This design was run with modified .lib files in place of the original ASAP7 PDK's. Gate delays, capacitances and power were changed (see the excerpt below), so these are not the results of the original ASAP7. The PDK's .lef, .gds and wire RC files are unchanged.

**config.mk**
```make
export PLATFORM = asap7
export DESIGN_NAME = rs_flat
export DESIGN_NICKNAME = d
export VERILOG_FILES = /design/src/rtl/rs_pkg.sv /design/src/rtl/rs_if.sv /design/src/rtl/rs_alu.sv /design/src/rtl/rs.sv /design/src/flat_wrapper.sv
export SDC_FILE = /design/constraint.sdc
export NUM_CORES = 2
export LEC_CHECK = 0
export ABC_AREA = 1
export CORE_MARGIN = 2
export CORE_UTILIZATION = 45
export CORNER = WC
export DETAILED_ROUTE_END_ITERATION = 7
export DONT_BUFFER_PORTS = 1
export GPL_TIMING_DRIVEN = 1
export SYNTH_ARGS = -nofsm -noshare
export SYNTH_HDL_FRONTEND = slang
export SYNTH_HIERARCHICAL = 1
export SYNTH_MINIMUM_KEEP_SIZE = 0
export SYNTH_SLANG_ARGS = --single-unit
export TNS_END_PERCENT = 100
export WC_NLDM_LIB_FILES = /design/modified/asap7sc7p5t_AO_RVT_SS_nldm_211120.lib /design/modified/asap7sc7p5t_INVBUF_RVT_SS_nldm_220122.lib /design/modified/asap7sc7p5t_OA_RVT_SS_nldm_211120.lib /design/modified/asap7sc7p5t_SIMPLE_RVT_SS_nldm_211120.lib /design/modified/asap7sc7p5t_SEQ_RVT_SS_nldm_220123.lib
```
**constraint.sdc**
```tcl
# times in ps, capacitances in fF
create_clock -name clk_in -period 1068 [get_ports clk_in]
set_clock_uncertainty 20 [all_clocks]
set_input_delay 106.8 -clock clk_in [delete_from_list [all_inputs] [get_ports clk_in]]
set_output_delay 106.8 -clock clk_in [all_outputs]
set_load 1 [all_outputs]
```
**src/rtl/rs_pkg.sv**
```systemverilog
// Shared opcode encodings and sizing for decoder, ROB and reservation station.
package rs_pkg;
    localparam int RS_SIZE   = 8;
    localparam int ROB_WIDTH = 4;

    typedef enum logic [3:0] {
        OP_ADD  = 4'd0,
        OP_SUB  = 4'd1,
        OP_AND  = 4'd2,
        OP_OR   = 4'd3,
        OP_XOR  = 4'd4,
        OP_SLL  = 4'd5,
        OP_SRL  = 4'd6,
        OP_SRA  = 4'd7,
        OP_SLT  = 4'd8,
        OP_SLTU = 4'd9,
        OP_BEQ  = 4'd10,
        OP_BNE  = 4'd11,
        OP_BLT  = 4'd12,
        OP_BGE  = 4'd13,
        OP_BLTU = 4'd14,
        OP_BGEU = 4'd15
    } op_e;

    function automatic logic is_branch(input op_e op);
        return op >= OP_BEQ;
    endfunction
endpackage

```
**src/rtl/rs_if.sv**
```systemverilog
// Issue, load-broadcast and result-broadcast bundle around the reservation station.
interface rs_if #(
    parameter int ROB_WIDTH = rs_pkg::ROB_WIDTH
);
    import rs_pkg::*;

    logic                 dec_valid;
    op_e                  dec_op;
    logic [31:0]          dec_vj;
    logic [31:0]          dec_vk;
    logic [ROB_WIDTH-1:0] dec_qj;
    logic [ROB_WIDTH-1:0] dec_qk;
    logic                 dec_qj_busy;
    logic                 dec_qk_busy;
    logic [ROB_WIDTH-1:0] dec_rob_id;
    logic [31:0]          dec_pc;
    logic [31:0]          dec_imm;
    logic                 lsb_ready;
    logic [ROB_WIDTH-1:0] lsb_rob_id;
    logic [31:0]          lsb_value;
    logic                 rs_full;
    logic                 rs_ready;
    logic [ROB_WIDTH-1:0] rs_rob_id;
    logic [31:0]          rs_value;

    modport master (
        output dec_valid, dec_op, dec_vj, dec_vk, dec_qj, dec_qk,
        output dec_qj_busy, dec_qk_busy, dec_rob_id, dec_pc, dec_imm,
        output lsb_ready, lsb_rob_id, lsb_value,
        input  rs_full, rs_ready, rs_rob_id, rs_value
    );

    modport slave (
        input  dec_valid, dec_op, dec_vj, dec_vk, dec_qj, dec_qk,
        input  dec_qj_busy, dec_qk_busy, dec_rob_id, dec_pc, dec_imm,
        input  lsb_ready, lsb_rob_id, lsb_value,
        output rs_full, rs_ready, rs_rob_id, rs_value
    );
endinterface

```
**src/rtl/rs_alu.sv**
```systemverilog
// Combinational ALU and branch-target unit for the reservation station.
module rs_alu
    import rs_pkg::*;
(
    input  op_e         op,
    input  logic [31:0] a,
    input  logic [31:0] b,
    input  logic [31:0] pc,
    input  logic [31:0] imm,
    output logic [31:0] result
);
    logic taken;
    logic [4:0] shamt;

    assign shamt = b[4:0];

    always_comb begin
        taken = 1'b0;
        unique case (op)
            OP_BEQ:  taken = (a == b);
            OP_BNE:  taken = (a != b);
            OP_BLT:  taken = ($signed(a) < $signed(b));
            OP_BGE:  taken = ($signed(a) >= $signed(b));
            OP_BLTU: taken = (a < b);
            OP_BGEU: taken = (a >= b);
            default: taken = 1'b0;
        endcase
    end

    always_comb begin
        result = '0;
        unique case (op)
            OP_ADD:  result = a + b;
            OP_SUB:  result = a - b;
            OP_AND:  result = a & b;
            OP_OR:   result = a | b;
            OP_XOR:  result = a ^ b;
            OP_SLL:  result = a << shamt;
            OP_SRL:  result = a >> shamt;
            OP_SRA:  result = $unsigned($signed(a) >>> shamt);
            OP_SLT:  result = {31'd0, $signed(a) < $signed(b)};
            OP_SLTU: result = {31'd0, a < b};
            default: result = taken ? pc + imm : pc + 32'd4;
        endcase
    end
endmodule

```
**src/rtl/rs.sv**
```systemverilog
// Reservation station: tag-based operand wakeup, in-order-priority dispatch, registered result.
module rs #(
    parameter int RS_SIZE   = rs_pkg::RS_SIZE,
    parameter int ROB_WIDTH = rs_pkg::ROB_WIDTH
) (
    input logic  clk_in,
    input logic  rst_in,
    input logic  rdy_in,
    input logic  clear,
    rs_if.slave  bus
);
    import rs_pkg::*;

    localparam int IW = (RS_SIZE > 1) ? $clog2(RS_SIZE) : 1;

    logic [RS_SIZE-1:0]   busy, qj_busy, qk_busy;
    op_e                  op     [RS_SIZE];
    logic [31:0]          vj     [RS_SIZE];
    logic [31:0]          vk     [RS_SIZE];
    logic [31:0]          pc     [RS_SIZE];
    logic [31:0]          imm    [RS_SIZE];
    logic [ROB_WIDTH-1:0] qj     [RS_SIZE];
    logic [ROB_WIDTH-1:0] qk     [RS_SIZE];
    logic [ROB_WIDTH-1:0] rob_id [RS_SIZE];

    logic                 res_ready;
    logic [ROB_WIDTH-1:0] res_rob_id;
    logic [31:0]          res_value;

    logic          free_found, disp_found;
    logic [IW-1:0] free_idx, disp_idx;
    logic          iss_qj_busy, iss_qk_busy;
    logic [31:0]   iss_vj, iss_vk, alu_result;

    assign bus.rs_full   = &busy;
    assign bus.rs_ready  = res_ready;
    assign bus.rs_rob_id = res_rob_id;
    assign bus.rs_value  = res_value;

    // Descending scan so the lowest index wins both searches.
    always_comb begin
        free_found = 1'b0;
        free_idx   = '0;
        disp_found = 1'b0;
        disp_idx   = '0;
        for (int i = RS_SIZE - 1; i >= 0; i--) begin
            if (!busy[i]) begin
                free_found = 1'b1;
                free_idx   = IW'(i);
            end
            if (busy[i] && !qj_busy[i] && !qk_busy[i]) begin
                disp_found = 1'b1;
                disp_idx   = IW'(i);
            end
        end
    end

    // Operands whose producer broadcasts on the issue cycle are captured directly.
    always_comb begin
        iss_vj      = bus.dec_vj;
        iss_qj_busy = bus.dec_qj_busy;
        iss_vk      = bus.dec_vk;
        iss_qk_busy = bus.dec_qk_busy;
        if (bus.dec_qj_busy && res_ready && bus.dec_qj == res_rob_id) begin
            iss_vj      = res_value;
            iss_qj_busy = 1'b0;
        end else if (bus.dec_qj_busy && bus.lsb_ready && bus.dec_qj == bus.lsb_rob_id) begin
            iss_vj      = bus.lsb_value;
            iss_qj_busy = 1'b0;
        end
        if (bus.dec_qk_busy && res_ready && bus.dec_qk == res_rob_id) begin
            iss_vk      = res_value;
            iss_qk_busy = 1'b0;
        end else if (bus.dec_qk_busy && bus.lsb_ready && bus.dec_qk == bus.lsb_rob_id) begin
            iss_vk      = bus.lsb_value;
            iss_qk_busy = 1'b0;
        end
    end

    rs_alu alu (
        .op     (op[disp_idx]),
        .a      (vj[disp_idx]),
        .b      (vk[disp_idx]),
        .pc     (pc[disp_idx]),
        .imm    (imm[disp_idx]),
        .result (alu_result)
    );

    always_ff @(posedge clk_in) begin
        if (!rst_in) begin
            busy       <= '0;
            res_ready  <= 1'b0;
            res_rob_id <= '0;
            res_value  <= '0;
        end else if (rdy_in) begin
            if (clear) begin
                busy      <= '0;
                res_ready <= 1'b0;
            end else begin
                for (int i = 0; i < RS_SIZE; i++) begin
                    if (busy[i] && qj_busy[i]) begin
                        if (res_ready && qj[i] == res_rob_id) begin
                            vj[i]      <= res_value;
                            qj_busy[i] <= 1'b0;
                        end else if (bus.lsb_ready && qj[i] == bus.lsb_rob_id) begin
                            vj[i]      <= bus.lsb_value;
                            qj_busy[i] <= 1'b0;
                        end
                    end
                    if (busy[i] && qk_busy[i]) begin
                        if (res_ready && qk[i] == res_rob_id) begin
                            vk[i]      <= res_value;
                            qk_busy[i] <= 1'b0;
                        end else if (bus.lsb_ready && qk[i] == bus.lsb_rob_id) begin
                            vk[i]      <= bus.lsb_value;
                            qk_busy[i] <= 1'b0;
                        end
                    end
                end
                res_ready <= disp_found;
                if (disp_found) begin
                    busy[disp_idx] <= 1'b0;
                    res_rob_id     <= rob_id[disp_idx];
                    res_value      <= alu_result;
                end
                if (bus.dec_valid && free_found) begin
                    busy[free_idx]    <= 1'b1;
                    op[free_idx]      <= bus.dec_op;
                    vj[free_idx]      <= iss_vj;
                    vk[free_idx]      <= iss_vk;
                    qj[free_idx]      <= bus.dec_qj;
                    qk[free_idx]      <= bus.dec_qk;
                    qj_busy[free_idx] <= iss_qj_busy;
                    qk_busy[free_idx] <= iss_qk_busy;
                    rob_id[free_idx]  <= bus.dec_rob_id;
                    pc[free_idx]      <= bus.dec_pc;
                    imm[free_idx]     <= bus.dec_imm;
                end
            end
        end
    end
endmodule

```
**src/flat_wrapper.sv**
```systemverilog
// flat-port wrapper written by rule: the top's interface ports become plain ports
module rs_flat import rs_pkg::*;
#(
    parameter int RS_SIZE   = rs_pkg::RS_SIZE,
    parameter int ROB_WIDTH = rs_pkg::ROB_WIDTH
)
  (clk_in, rst_in, rdy_in, clear, bus_dec_valid, bus_dec_op, bus_dec_vj, bus_dec_vk, bus_dec_qj, bus_dec_qk, bus_dec_qj_busy, bus_dec_qk_busy, bus_dec_rob_id, bus_dec_pc, bus_dec_imm, bus_lsb_ready, bus_lsb_rob_id, bus_lsb_value, bus_rs_full, bus_rs_ready, bus_rs_rob_id, bus_rs_value);
  rs_if #(.ROB_WIDTH(ROB_WIDTH)) bus_i ();
  input logic clk_in;
  input logic rst_in;
  input logic rdy_in;
  input logic clear;
  input wire logic [$bits(bus_i.dec_valid)-1:0] bus_dec_valid;
  input wire logic [$bits(bus_i.dec_op)-1:0] bus_dec_op;
  input wire logic [$bits(bus_i.dec_vj)-1:0] bus_dec_vj;
  input wire logic [$bits(bus_i.dec_vk)-1:0] bus_dec_vk;
  input wire logic [$bits(bus_i.dec_qj)-1:0] bus_dec_qj;
  input wire logic [$bits(bus_i.dec_qk)-1:0] bus_dec_qk;
  input wire logic [$bits(bus_i.dec_qj_busy)-1:0] bus_dec_qj_busy;
  input wire logic [$bits(bus_i.dec_qk_busy)-1:0] bus_dec_qk_busy;
  input wire logic [$bits(bus_i.dec_rob_id)-1:0] bus_dec_rob_id;
  input wire logic [$bits(bus_i.dec_pc)-1:0] bus_dec_pc;
  input wire logic [$bits(bus_i.dec_imm)-1:0] bus_dec_imm;
  input wire logic [$bits(bus_i.lsb_ready)-1:0] bus_lsb_ready;
  input wire logic [$bits(bus_i.lsb_rob_id)-1:0] bus_lsb_rob_id;
  input wire logic [$bits(bus_i.lsb_value)-1:0] bus_lsb_value;
  output wire logic [$bits(bus_i.rs_full)-1:0] bus_rs_full;
  output wire logic [$bits(bus_i.rs_ready)-1:0] bus_rs_ready;
  output wire logic [$bits(bus_i.rs_rob_id)-1:0] bus_rs_rob_id;
  output wire logic [$bits(bus_i.rs_value)-1:0] bus_rs_value;
  assign bus_i.dec_valid = bus_dec_valid;
  assign bus_i.dec_op = bus_dec_op;
  assign bus_i.dec_vj = bus_dec_vj;
  assign bus_i.dec_vk = bus_dec_vk;
  assign bus_i.dec_qj = bus_dec_qj;
  assign bus_i.dec_qk = bus_dec_qk;
  assign bus_i.dec_qj_busy = bus_dec_qj_busy;
  assign bus_i.dec_qk_busy = bus_dec_qk_busy;
  assign bus_i.dec_rob_id = bus_dec_rob_id;
  assign bus_i.dec_pc = bus_dec_pc;
  assign bus_i.dec_imm = bus_dec_imm;
  assign bus_i.lsb_ready = bus_lsb_ready;
  assign bus_i.lsb_rob_id = bus_lsb_rob_id;
  assign bus_i.lsb_value = bus_lsb_value;
  assign bus_rs_full = bus_i.rs_full;
  assign bus_rs_ready = bus_i.rs_ready;
  assign bus_rs_rob_id = bus_i.rs_rob_id;
  assign bus_rs_value = bus_i.rs_value;
  rs #(.RS_SIZE(RS_SIZE), .ROB_WIDTH(ROB_WIDTH)) u_core (.clk_in(clk_in), .rst_in(rst_in), .rdy_in(rdy_in), .clear(clear), .bus(bus_i));
endmodule
```
**asap7_excerpts/config.mk**
```make
# Some lines of asap7/config.mk
# A value set with ?= is a default, which the design's own settings replace.
export DONT_USE_CELLS          = *x1p*_ASAP7* *xp*_ASAP7*
export DONT_USE_CELLS          += SDF* ICG*
export IO_PLACER_H             ?= M4
export IO_PLACER_V             ?= M5
export MIN_ROUTING_LAYER       ?= M2
export MIN_CLK_ROUTING_LAYER   ?= M4
export MAX_ROUTING_LAYER       ?= M7
```
**asap7_excerpts/tech.lef**
```lef
# Some lines of asap7/lef/asap7_tech_1x_201209.lef
LAYER M1
  TYPE ROUTING ;
  DIRECTION VERTICAL ;
  PITCH 0.036 ;
  WIDTH 0.018 ;
END M1
LAYER M2
  TYPE ROUTING ;
  DIRECTION HORIZONTAL ;
  WIDTH 0.018 ;
  PITCH 0.045 0.036 ;
END M2
LAYER M3
  TYPE ROUTING ;
  DIRECTION VERTICAL ;
  PITCH 0.036 ;
  WIDTH 0.018 ;
END M3
LAYER M4
  TYPE ROUTING ;
  DIRECTION HORIZONTAL ;
  PITCH 0.048 ;
  WIDTH 0.024 ;
END M4
LAYER M5
  TYPE ROUTING ;
  DIRECTION VERTICAL ;
  PITCH 0.048 ;
  WIDTH 0.024 ;
END M5
LAYER M6
  TYPE ROUTING ;
  DIRECTION HORIZONTAL ;
  PITCH 0.064 ;
  WIDTH 0.032 ;
END M6
LAYER M7
  TYPE ROUTING ;
  DIRECTION VERTICAL ;
  PITCH 0.064 ;
  WIDTH 0.032 ;
  TYPE ROUTING ;
  DIRECTION VERTICAL ;
END M7
# Some lines of asap7/lef/asap7sc7p5t_28_R_1x_220121a.lef
SITE asap7sc7p5t
  CLASS CORE ;
  SIZE 0.054 BY 0.270 ;
END asap7sc7p5t
```
**asap7_excerpts/setRC.tcl**
```tcl
# Some lines of asap7/setRC.tcl
# Resistance in kohm and capacitance in fF, per um of wire. Final timing uses extracted values instead.
set_layer_rc -layer M2 -resistance 4.62311E-02 -capacitance 1.84542E-01
set_layer_rc -layer M3 -resistance 3.63251E-02 -capacitance 1.53955E-01
set_layer_rc -layer M4 -resistance 2.03083E-02 -capacitance 1.89434E-01
set_layer_rc -layer M5 -resistance 1.93005E-02 -capacitance 1.71593E-01
set_layer_rc -layer M6 -resistance 1.18619E-02 -capacitance 1.76146E-01
set_layer_rc -layer M7 -resistance 1.25311E-02 -capacitance 1.47030E-01
set_wire_rc -signal -resistance 3.23151E-02 -capacitance 1.73323E-01
set_wire_rc -clock -resistance 5.13971E-02 -capacitance 1.44549E-01
```
**asap7_excerpts/modified/cells.lib**
```liberty
/* modified .lib (not the original values) */
/* An excerpt, not the whole library; the values are the modified ones that the flow read. Cells:
   for some kinds of gate, the type with the most instances after synthesis. It also covers part of
   the worst setup path after synthesis. Delay tables are given for some arcs of that path, cut to
   the rows and columns near its slews and loads. Of an arc's conditions, only those that set its
   delay on the path are kept. The other tables are samples, cut to their first index points. All
   files have the units and conditions of the first. Other cells, attributes and tables are omitted.
   */
/* /design/modified/asap7sc7p5t_AO_RVT_SS_nldm_211120.lib (modified) */
library (asap7sc7p5t_AO_RVT_SS_nldm_211120) {
  delay_model : table_lookup;
  capacitive_load_unit (1,ff);
  leakage_power_unit : "1pW";
  time_unit : "1ps";
  voltage_unit : "1V";
  input_threshold_pct_fall : 50;
  input_threshold_pct_rise : 50;
  nom_voltage : 0.63;
  output_threshold_pct_fall : 50;
  output_threshold_pct_rise : 50;
  slew_lower_threshold_pct_fall : 10;
  slew_lower_threshold_pct_rise : 10;
  slew_upper_threshold_pct_fall : 90;
  slew_upper_threshold_pct_rise : 90;
  lu_table_template (delay_template_7x7_x1) {
    variable_1 : input_net_transition;
    variable_2 : total_output_net_capacitance;
  }
  power_lut_template (power_template_7x7_x1) {
    variable_1 : input_transition_time;
    variable_2 : total_output_net_capacitance;
  }
  cell (AO21x1_ASAP7_75t_R) {
    area : 0.08748;
    leakage_power () {
      value : 797.785;
    }
    pin (Y) {
      direction : output;
      function : "(A1 * A2) + (B)";
      internal_power () {
        related_pin : "B";
        when : "(!A1 * !A2)";
        rise_power (power_template_7x7_x1) {
          index_1 ("5, 10, 20");
          index_2 ("0.72, 1.44");
          values ( \
            "0.0511918, 0.0528711", \
            "0.0497089, 0.0514532", \
            "0.0469825, 0.0485259" \
          );
        }
      }
    }
    pin (A1) {
      direction : input;
      capacitance : 0.411605;
    }
    pin (A2) {
      direction : input;
      capacitance : 0.422602;
    }
    pin (B) {
      direction : input;
      capacitance : 0.423313;
    }
  }
  cell (AOI21x1_ASAP7_75t_R) {
    area : 0.11664;
    pin (Y) {
      direction : output;
      function : "(!A1 * !B) + (!A2 * !B)";
      timing () {
        related_pin : "A1";
        timing_sense : negative_unate;
        timing_type : combinational;
        cell_rise (delay_template_7x7_x1) {
          index_1 ("10, 20, 40");
          index_2 ("0.36, 0.72, 1.44, 2.88");
          values ( \
            "11.6454, 13.8244, 18.0498, 26.227", \
            "13.6254, 15.9108, 20.1584, 28.4098", \
            "16.1374, 18.9577, 23.9373, 32.5922" \
          );
        }
      }
    }
    pin (A1) {
      direction : input;
      capacitance : 0.82356;
    }
    pin (A2) {
      direction : input;
      capacitance : 0.708282;
    }
    pin (B) {
      direction : input;
      capacitance : 0.85308;
    }
  }
}
/* /design/modified/asap7sc7p5t_INVBUF_RVT_SS_nldm_220122.lib (modified) */
library (asap7sc7p5t_INVBUF_RVT_SS_nldm_211120) {
  lu_table_template (delay_template_7x7_x1) {
    variable_1 : input_net_transition;
    variable_2 : total_output_net_capacitance;
  }
  cell (BUFx2_ASAP7_75t_R) {
    area : 0.0729;
    leakage_power () {
      value : 1244.69;
    }
    pin (Y) {
      direction : output;
      function : "A";
    }
    pin (A) {
      direction : input;
      capacitance : 0.359615;
    }
  }
  cell (BUFx4f_ASAP7_75t_R) {
    area : 0.11664;
    pin (Y) {
      direction : output;
      function : "A";
      timing () {
        related_pin : "A";
        timing_sense : positive_unate;
        timing_type : combinational;
        cell_rise (delay_template_7x7_x1) {
          index_1 ("40, 80, 160");
          index_2 ("5.76, 11.52, 23.04");
          values ( \
            "45.568, 56.2893, 77.3023", \
            "56.4439, 67.3268, 88.4402", \
            "71.83, 82.9062, 103.883" \
          );
        }
      }
    }
    pin (A) {
      direction : input;
      capacitance : 0.673515;
    }
  }
  cell (INVx1_ASAP7_75t_R) {
    area : 0.04374;
    leakage_power () {
      value : 325.293;
    }
    pin (Y) {
      direction : output;
      function : "!A";
      timing () {
        related_pin : "A";
        timing_sense : negative_unate;
        timing_type : combinational;
        cell_rise (delay_template_7x7_x1) {
          index_1 ("40, 80, 160");
          index_2 ("1.44, 2.88");
          values ( \
            "27.631, 38.013", \
            "37.0815, 51.4217", \
            "49.2968, 69.334" \
          );
        }
      }
    }
    pin (A) {
      direction : input;
      capacitance : 0.567191;
    }
  }
}
/* /design/modified/asap7sc7p5t_OA_RVT_SS_nldm_211120.lib (modified) */
library (asap7sc7p5t_OA_RVT_SS_nldm_211120) {
  lu_table_template (delay_template_7x7_x1) {
    variable_1 : input_net_transition;
    variable_2 : total_output_net_capacitance;
  }
  cell (OAI21x1_ASAP7_75t_R) {
    area : 0.11664;
    leakage_power () {
      value : 878.237;
    }
    pin (Y) {
      direction : output;
      function : "(!A1 * !A2) + (!B)";
      timing () {
        related_pin : "B";
        timing_sense : negative_unate;
        timing_type : combinational;
        when : "(!A1 * A2)";
        cell_fall (delay_template_7x7_x1) {
          index_1 ("40, 80, 160");
          index_2 ("0.72, 1.44");
          values ( \
            "20.1784, 24.317", \
            "26.4908, 32.2476", \
            "35.2692, 42.939" \
          );
        }
      }
    }
    pin (A1) {
      direction : input;
      capacitance : 0.894569;
    }
    pin (A2) {
      direction : input;
      capacitance : 0.760699;
    }
    pin (B) {
      direction : input;
      capacitance : 1.01578;
    }
  }
}
/* /design/modified/asap7sc7p5t_SIMPLE_RVT_SS_nldm_211120.lib (modified) */
library (asap7sc7p5t_SIMPLE_RVT_SS_nldm_211120) {
  lu_table_template (delay_template_7x7_x1) {
    variable_1 : input_net_transition;
    variable_2 : total_output_net_capacitance;
  }
  power_lut_template (power_template_7x7_x1) {
    variable_1 : input_transition_time;
    variable_2 : total_output_net_capacitance;
  }
  cell (AND2x2_ASAP7_75t_R) {
    area : 0.08748;
    leakage_power () {
      value : 1084.06;
    }
    pin (Y) {
      direction : output;
      function : "(A * B)";
    }
    pin (A) {
      direction : input;
      capacitance : 0.434071;
    }
    pin (B) {
      direction : input;
      capacitance : 0.475676;
    }
  }
  cell (AND3x1_ASAP7_75t_R) {
    area : 0.08748;
    pin (Y) {
      direction : output;
      function : "(A * B * C)";
      timing () {
        related_pin : "A";
        timing_sense : positive_unate;
        timing_type : combinational;
        cell_rise (delay_template_7x7_x1) {
          index_1 ("20, 40, 80");
          index_2 ("0.72, 1.44, 2.88");
          values ( \
            "34.5656, 40.1419, 49.8657", \
            "40.1328, 45.6916, 55.4077", \
            "48.6914, 54.4022, 64.3968" \
          );
        }
      }
    }
    pin (A) {
      direction : input;
      capacitance : 0.532208;
    }
    pin (B) {
      direction : input;
      capacitance : 0.495799;
    }
    pin (C) {
      direction : input;
      capacitance : 0.495033;
    }
  }
  cell (FAx1_ASAP7_75t_R) {
    area : 0.20412;
    pin (CON) {
      direction : output;
      function : "(!A * !B) + (!A * !CI) + (!B * !CI)";
      timing () {
        related_pin : "CI";
        timing_sense : negative_unate;
        timing_type : combinational;
        when : "(!A * B)";
        cell_rise (delay_template_7x7_x1) {
          index_1 ("20, 40");
          index_2 ("0.72, 1.44, 2.88");
          values ( \
            "23.3694, 30.3217, 43.9407", \
            "27.8561, 34.7046, 48.4619" \
          );
        }
      }
    }
    pin (SN) {
      direction : output;
      function : "(A * B * !CI) + (A * !B * CI) + (!A * B * CI) + (!A * !B * !CI)";
    }
    pin (A) {
      direction : input;
      capacitance : 1.26106;
    }
    pin (B) {
      direction : input;
      capacitance : 1.37983;
    }
    pin (CI) {
      direction : input;
      capacitance : 1.04707;
    }
  }
  cell (MAJx2_ASAP7_75t_R) {
    area : 0.13122;
    leakage_power () {
      value : 1722.02;
    }
    pin (Y) {
      direction : output;
      function : "(A * B) + (A * C) + (B * C)";
    }
    pin (A) {
      direction : input;
      capacitance : 0.41691;
    }
    pin (B) {
      direction : input;
      capacitance : 0.784672;
    }
    pin (C) {
      direction : input;
      capacitance : 0.661966;
    }
  }
  cell (NAND2x1_ASAP7_75t_R) {
    area : 0.08748;
    leakage_power () {
      value : 826.119;
    }
    pin (Y) {
      direction : output;
      function : "(!A) + (!B)";
      timing () {
        related_pin : "B";
        timing_sense : negative_unate;
        timing_type : combinational;
        cell_fall (delay_template_7x7_x1) {
          index_1 ("40, 80");
          index_2 ("0.72, 1.44");
          values ( \
            "14.9789, 19.2613", \
            "19.174, 25.0486" \
          );
        }
      }
      internal_power () {
        related_pin : "B";
        rise_power (power_template_7x7_x1) {
          index_1 ("5, 10");
          index_2 ("0.72, 1.44, 2.88");
          values ( \
            "0.145544, 0.150096, 0.153408", \
            "0.139566, 0.145267, 0.149215" \
          );
        }
      }
    }
    pin (A) {
      direction : input;
      capacitance : 0.943397;
    }
    pin (B) {
      direction : input;
      capacitance : 0.942933;
    }
  }
  cell (NOR2x1_ASAP7_75t_R) {
    area : 0.08748;
    leakage_power () {
      value : 703.316;
    }
    pin (Y) {
      direction : output;
      function : "(!A * !B)";
    }
    pin (A) {
      direction : input;
      capacitance : 0.648741;
    }
    pin (B) {
      direction : input;
      capacitance : 0.659401;
    }
  }
  cell (NOR2x2_ASAP7_75t_R) {
    area : 0.1458;
    pin (Y) {
      direction : output;
      function : "(!A * !B)";
      timing () {
        related_pin : "B";
        timing_sense : negative_unate;
        timing_type : combinational;
        cell_rise (delay_template_7x7_x1) {
          index_1 ("20, 40, 80");
          index_2 ("1.44, 2.88, 5.76, 11.52");
          values ( \
            "18.6795, 24.0579, 34.5167, 55.1853", \
            "23.2318, 30.326, 41.6023, 62.3514", \
            "28.7408, 38.2848, 53.4317, 76.6459" \
          );
        }
      }
    }
    pin (A) {
      direction : input;
      capacitance : 1.24899;
    }
    pin (B) {
      direction : input;
      capacitance : 1.32978;
    }
  }
  cell (OR3x1_ASAP7_75t_R) {
    area : 0.08748;
    leakage_power () {
      value : 1021.48;
    }
    pin (Y) {
      direction : output;
      function : "(A) + (B) + (C)";
      timing () {
        related_pin : "A";
        timing_sense : positive_unate;
        timing_type : combinational;
        cell_rise (delay_template_7x7_x1) {
          index_1 ("5, 10, 20");
          index_2 ("0.72, 1.44");
          values ( \
            "14.6306, 18.3371", \
            "15.957, 19.6816", \
            "18.6021, 22.307" \
          );
        }
      }
    }
    pin (A) {
      direction : input;
      capacitance : 0.433851;
    }
    pin (B) {
      direction : input;
      capacitance : 0.403613;
    }
    pin (C) {
      direction : input;
      capacitance : 0.404025;
    }
  }
  cell (XOR2x2_ASAP7_75t_R) {
    area : 0.16038;
    leakage_power () {
      value : 1283.7;
    }
    pin (Y) {
      direction : output;
      function : "(A * !B) + (!A * B)";
      timing () {
        related_pin : "A";
        timing_sense : positive_unate;
        timing_type : combinational;
        when : "!B";
        cell_rise (delay_template_7x7_x1) {
          index_1 ("5, 10");
          index_2 ("1.44, 2.88, 5.76");
          values ( \
            "23.0016, 27.2531, 34.5783", \
            "24.0158, 28.2582, 35.5783" \
          );
        }
      }
    }
    pin (A) {
      direction : input;
      capacitance : 0.771002;
    }
    pin (B) {
      direction : input;
      capacitance : 0.820052;
    }
  }
}
/* /design/modified/asap7sc7p5t_SEQ_RVT_SS_nldm_220123.lib (modified) */
library (asap7sc7p5t_SEQ_RVT_SS_nldm_220123) {
  lu_table_template (delay_template_7x7) {
    variable_1 : input_net_transition;
    variable_2 : total_output_net_capacitance;
  }
  power_lut_template (passive_power_template_7x1) {
    variable_1 : input_transition_time;
  }
  cell (DFFHQNx1_ASAP7_75t_R) {
    area : 0.2916;
    leakage_power () {
      value : 2581.56;
    }
    pin (QN) {
      direction : output;
      function : "IQN";
      timing () {
        related_pin : "CLK";
        timing_sense : non_unate;
        timing_type : rising_edge;
        cell_fall (delay_template_7x7) {
          index_1 ("5, 10, 20");
          index_2 ("1.44, 2.88, 5.76");
          values ( \
            "88.8392, 103.879, 125.774", \
            "90.9191, 105.974, 127.875", \
            "95.0807, 110.124, 132.035" \
          );
        }
      }
    }
    pin (CLK) {
      direction : input;
      capacitance : 0.366243;
      internal_power () {
        when : "(!D * !QN)";
        fall_power (passive_power_template_7x1) {
          index_1 ("5, 10, 20");
          values ( \
            "0.410685, 0.408771, 0.405043" \
          );
        }
      }
    }
    pin (D) {
      direction : input;
      capacitance : 0.430275;
    }
    ff (IQN,IQNN) {
      clocked_on : "CLK";
      next_state : "!D";
    }
  }
}
```
The following results are with the modified .lib, not the original.
# --- Cells and area after synthesis, for the excerpt's cell types ---
synth_cells_by_type:
  columns: ["cell_type", "count", "total_area_um2"]
  rows:
  - ["NAND2x1", 1915, 167.524]
  - ["BUFx2", 1463, 106.653]
  - ["AO21x1", 1449, 126.759]
  - ["AOI21x1", 1320, 153.965]
  - ["DFFHQNx1", 1213, 353.711]
  - ["NOR2x1", 1162, 101.652]
  - ["INVx1", 740, 32.368]
  - ["OAI21x1", 591, 68.934]
  - ["OR3x1", 352, 30.793]
  - ["AND2x2", 218, 19.071]
  - ["XOR2x2", 159, 25.500]
  - ["AND3x1", 134, 11.722]
  - ["BUFx4f", 61, 7.115]
  - ["NOR2x2", 15, 2.187]
  - ["MAJx2", 6, 0.787]
  - ["FAx1", 5, 1.021]
  - ["other types (30)", 1554, 199.090]
  - ["all cells", 12357, 1408.851]

# --- Slew, load and delay along the worst setup path after synthesis ---
# OpenSTA, ideal clock, no wires.
synth_path_start:
  path_kind: "register to register"
  launch_clk_at_ps: 0.0
synth_arcs:
  columns: ["cell_type", "pins", "edges", "input_transition_ps", "load_cap_fF", "arc_delay_ps", "t_out_ps"]
  rows:
  - ["DFFHQNx1", "CLK -> QN", "rise -> fall", 0.0, 2.76, 100.6, 100.6]
  - ["INVx1", "A -> Y", "fall -> rise", 61.8, 2.42, 41.4, 141.9]
  - ["AND3x1", "A -> Y", "rise -> rise", 51.1, 1.20, 46.2, 188.2]
  - ["INVx1", "A -> Y", "rise -> fall", 26.0, 1.33, 19.0, 207.2]
  - ["NOR2x2", "B -> Y", "fall -> rise", 20.2, 4.83, 31.2, 238.4]
  - ["INVx2", "A -> Y", "rise -> fall", 47.0, 1.42, 18.6, 257.0]
  - ["OAI21x1", "B -> Y", "fall -> rise", 18.9, 2.22, 17.4, 274.4]
  - ["BUFx3", "A -> Y", "rise -> rise", 41.7, 3.77, 44.9, 319.3]
  - ["BUFx3", "A -> Y", "rise -> rise", 27.9, 6.74, 47.4, 366.7]
  - ["BUFx4f", "A -> Y", "rise -> rise", 42.6, 9.43, 53.1, 419.9]
  - ["NAND2x1", "B -> Y", "rise -> fall", 44.3, 0.82, 16.1, 435.9]
  - ["AOI21x1", "A1 -> Y", "fall -> rise", 17.7, 0.90, 16.5, 452.4]
  - ["(+12 left out)", null, null, null, null, null, null]
  - ["AOI221x1", "B2 -> Y", "rise -> fall", 16.4, 1.05, 21.3, 769.2]
  - ["FAx1", "CI -> CON", "fall -> rise", 39.7, 1.88, 38.8, 808.0]
  - ["INVx1", "A -> Y", "rise -> fall", 62.9, 0.88, 23.8, 831.8]
  - ["AND2x2", "A -> Y", "fall -> fall", 24.9, 1.77, 35.9, 867.7]
  - ["NOR3x1", "B -> Y", "fall -> rise", 17.0, 1.58, 28.7, 896.4]
  - ["OAI21x1", "B -> Y", "rise -> fall", 40.1, 0.76, 20.4, 916.9]
  - ["OAI21x1", "A2 -> Y", "fall -> rise", 21.3, 6.66, 54.3, 971.1]
  - ["BUFx6f", "A -> Y", "rise -> rise", 99.0, 6.42, 55.9, 1027.0]
  - ["NOR2x1", "A -> Y", "rise -> fall", 27.3, 0.89, 23.1, 1050.1]
  - ["OAI21x1", "A1 -> Y", "fall -> rise", 22.6, 0.89, 20.3, 1070.4]
  - ["OAI21x1", "A1 -> Y", "rise -> fall", 25.7, 0.85, 15.3, 1085.7]
  - ["AOI21x1", "B -> Y", "fall -> rise", 30.5, 0.43, 17.5, 1103.2]
synth_capture:
  t_arrival_ps: 1103.2
  t_required_ps: 1013.5
  path_slack_ps: -89.7

The following results are with the modified .lib, not the original.
==> metrics.md <==
| Metric | Value |
|---|---|
| Outcome | finished with violations |
| Failing checks | setup timing |
| Yosys cell types | 46 |
| Actual slew at the worst max-slew pin | a little over 300 ps |
| Most frequent cells in the layout | 1908 x NAND2x1, 1447 x AO21x1, 1320 x AOI21x1 |
| Max cap viols | 0 |
| Most common cell on crit path | AOI21x1 |
| FP Rows | slightly above 200 |
| Worst Setup EP | u_core/bus.rs_value[30] |
| Crit-path slowest cell | DFFHQNx1 |
| CP Launch Point | u_core/busy[1] |
| Crit start category | flip-flop |
| Share of cells above drive strength 1 | 0.225 |
| WL M4 | 7190 um |
| Pins over their slew limit | 0 |
| First-pass GRT wire length | 65700 um |
| Syn Nets | roughly 13000 |
| DR WL/cell | 3.67 um |
| Ys flop type | DFFHQNx1 |
| WHS | about 16 ps |
| Family with the most delay on the worst path | buffers and inverters |
| Ys Warns | 34 |
| Sinks on the clock net | between 1000 and 1500 |
| RSZ-0062 raised after global routing | true |
| Final hold viol count | 0 |
| IO Count | around 230 |
| Placed Area | about 1400 sq um |
| Register area share after synthesis | 0.251 |
| Mapped Cells | approximately 12000 |
| DRT Pass-1 Iters | 7 |
| CTS root buf | BUFx16f |
| Area delta synth->final | 7.21% |
| DR vias/cell | 8.68 |
| Async SR Flop Fraction | 0 |
| Cell Pwr Density | 2340 nW/um^2 |
| CP Max Fanout | 7 |
| Ant. Diodes | 0 |
| Max-slew headroom | 0.0428 |
| Setup-failing EPs final | 32 |
| Endpoint class of the critical path | flip-flop |
| Initial core utilization | 0.453 |
| Reg2reg start | u_core/busy[1] |
| Final wirelength | 47500 um |
| Core area | between 3000 and 4000 sq um |
| Clock Latency Late Sink | 177 ps |
| Filler instances | about 16000 |
| CTS tree | done |
| CP max stage delay | between 100 and 150 ps |
| Aggregate global-route resource usage | 0.151 |
| Placer Congestion | between 0.6 and 0.7 |
| Leak pwr | 12900 nW |
| Post-synthesis sequential element count | roughly 1200 |
| Critical path buffers and inverters | 12 |
| CP Class | reg2reg |
| Remaining DRCs | 0 |
| Die Y | between 50 and 60 um |
| CP Depth | 32 |
| Vias in the first global route | 97600 |
| Die Wd | 60.0 um |
| Fin crit period | roughly 1200 ps |
| Final instance area | ~1500 sq um |
| Routed Antenna Nets | 0 |
| Overflow after GRT | 0 |
| DP HPWL | about 33000 um |
| Initial detailed-routing violation count | 1965 |
| M2 WL | around 16000 um |
| CP Data Arrival Time | roughly 1300 ps |
| Worst hold-check path type | in2reg |
| Port Buffers | 0 |
| R2R cell count | 32 |
| Final period utilization | 1.10 |
| Die area | between 3000 and 4000 sq um |
| WP data required | 1185 ps |
| IR drop worst, VDD | ~1.3 mV |
| Setup WS post-layout | -106 ps |
| Cts bufs inserted | slightly below 100 |
| Reg2reg end | u_core/bus.rs_value[30] |
| Vias | 112000 |
| Commonest non-fill, non-tap cell in the layout | NAND2x1 |
| Fmax | between 800 and 900 MHz |
| Largest net degree at the start of global routing | 83 |
| Wire length on M3 | around 23000 um |
| Clk buf depth | 4 |
| CTS H-tree depth | 3 |
| Nets | approximately 12000 |
| Syn_area_per_cell | between 0.1 and 0.15 sq um |
| Clk slew on worst S/H paths | ~21 ps |
| Worst R2R Setup Slack | -106 ps |
| Mapped Area | 1410 sq um |
[Yosys cell counts, types with 9 or more instances]
master / count / area [sq um]
DFFHQNx1: 1213 / 354
NOR2x1: 1162 / 102
AOI21x1: 1320 / 154
BUFx3: 177 / 15.5
OR3x1: 352 / 30.8
INVx2: 23 / 1.34
NAND2x2: 14 / 2.04
OR4x1: 67 / 6.84
XNOR2x2: 117 / 18.8
NAND3x1: 265 / 42.5
AND4x1: 9 / 0.919
BUFx6f: 52 / 7.58
BUFx4f: 61 / 7.12
OAI21x1: 591 / 68.9
AO21x1: 1449 / 127
AND3x1: 134 / 11.7
OA21x2: 370 / 37.8
NAND2x1: 1915 / 168
AND2x2: 218 / 19.1
AOI211x1: 132 / 23.1
NOR3x1: 19 / 3.05
BUFx2: 1463 / 107
OR2x2: 81 / 7.09
XOR2x2: 159 / 25.5
AOI22x1: 165 / 24.1
INVx1: 740 / 32.4
NOR2x2: 15 / 2.19
[worst register-to-register path: cells and delay by family, from the launching register on]
family | cells | stage delay (ps)
AO/OA/AOI/OAI | 14 | 376
adder cells (fa/ha/maj) | 1 | 44
buffers and inverters | 12 | 438
flip-flops | 1 | 100
AND/OR/NAND/NOR | 5 | 156
[metal layers]
| layer | share of wire | GRT usage | up-vias |
|---|---|---|---|
| M2 | 0.34 | 0.332 | 62000 |
| M1 | - | - | 39700 |
| M6 | 0.0019 | 0.00168 | 4 |
| M5 | 0.032 | 0.0301 | 55 |
| M4 | 0.15 | 0.0649 | 1111 |
| M7 | 0.00011 | 0.000122 | - |
| M3 | 0.48 | 0.308 | 9302 |
[worst min-delay path by stage]
stage	startpoint	end	slack, ps	depth (start not counted)
3_3_place_gp	u_core/qk_busy[4]	u_core/qk_busy[4]	62	1
3_5_place_dp	u_core/qk_busy[4]	u_core/qk_busy[4]	65	1
6_report	bus_dec_vk[14]	u_core/vk[6][14]	16	6
5_1_grt	bus_lsb_value[0]	u_core/vj[2][0]	10	5
4_1_cts	bus_dec_pc[16]	u_core/pc[5][16]	0.07	4
2_1_floorplan	u_core/qk_busy[4]	u_core/qk_busy[4]	61	1
[cells by family (layout without fill, tap and decap cells)]
group                      Yosys count  count (layout)  share of synthesized area
and+or+nand+nor                   4264            4264                      0.282
AOI/OAI and AO/OA                 4064            4064                      0.312
buffers and inverters             2526            2465                      0.122
DFF                               1213            1213                      0.251
xor gates and xnor gates           279             279                     0.0318
adders and majority gates           11              11                    0.00128
[flip-flops by register name, indices dropped and copies added, names as in the netlist, 4 cells and up]
signal / cells
u_core/qk_busy: 8
u_core/qj_busy: 8
u_core/op: 32
u_core/bus.rs_rob_id: 4
u_core/pc: 256
u_core/vj: 256
u_core/vk: 256
u_core/qj: 32
u_core/imm: 256
u_core/qk: 32
u_core/rob_id: 32
u_core/busy: 8
u_core/bus.rs_value: 32
[repair_timing]
action,4_1_cts,5_1_grt
hold buffers,781,0
endpoints found under the hold margin,1177,0
pin swaps,21,50
endpoints found under the setup margin,32,32
cloned,8,8
setup buffers,15,17
[per-stage QoR]
stage / instances / TNS [ps] / util / total power [mW] / worst slack, ps
global placement: 11900 / -3087 / 0.448 / 2.35 / -109
global route: 12900 / -3704 / 0.486 / 3.61 / -124
finish: 12900 / -3152 / 0.486 / 3.53 / -106
floorplan: 12400 / -90.6 / - / 2.06 / -8.46
CTS: 12900 / -1960 / 0.484 / 3.50 / -71.6
detailed placement: 11900 / -2864 / 0.448 / 2.35 / -103
[cell type report]
type	count	area, sq um	area share
inverter	766	34.8	0.0231
clock inverter	30	2.60	0.00172
sequential	1213	354	0.234
timing repair buffer	1535	170	0.112
clock buffer	134	46.3	0.0306
multi-input combinational	8618	885	0.586
tap	620	18.1	0.0120
[report_power, final]
part / switching, mW / internal [mW]
clock network: 0.372 / 0.734
registers: 0.0464 / 1.07
logic: 0.722 / 0.575
No activity file was read; power rests on OpenSTA's default activity.
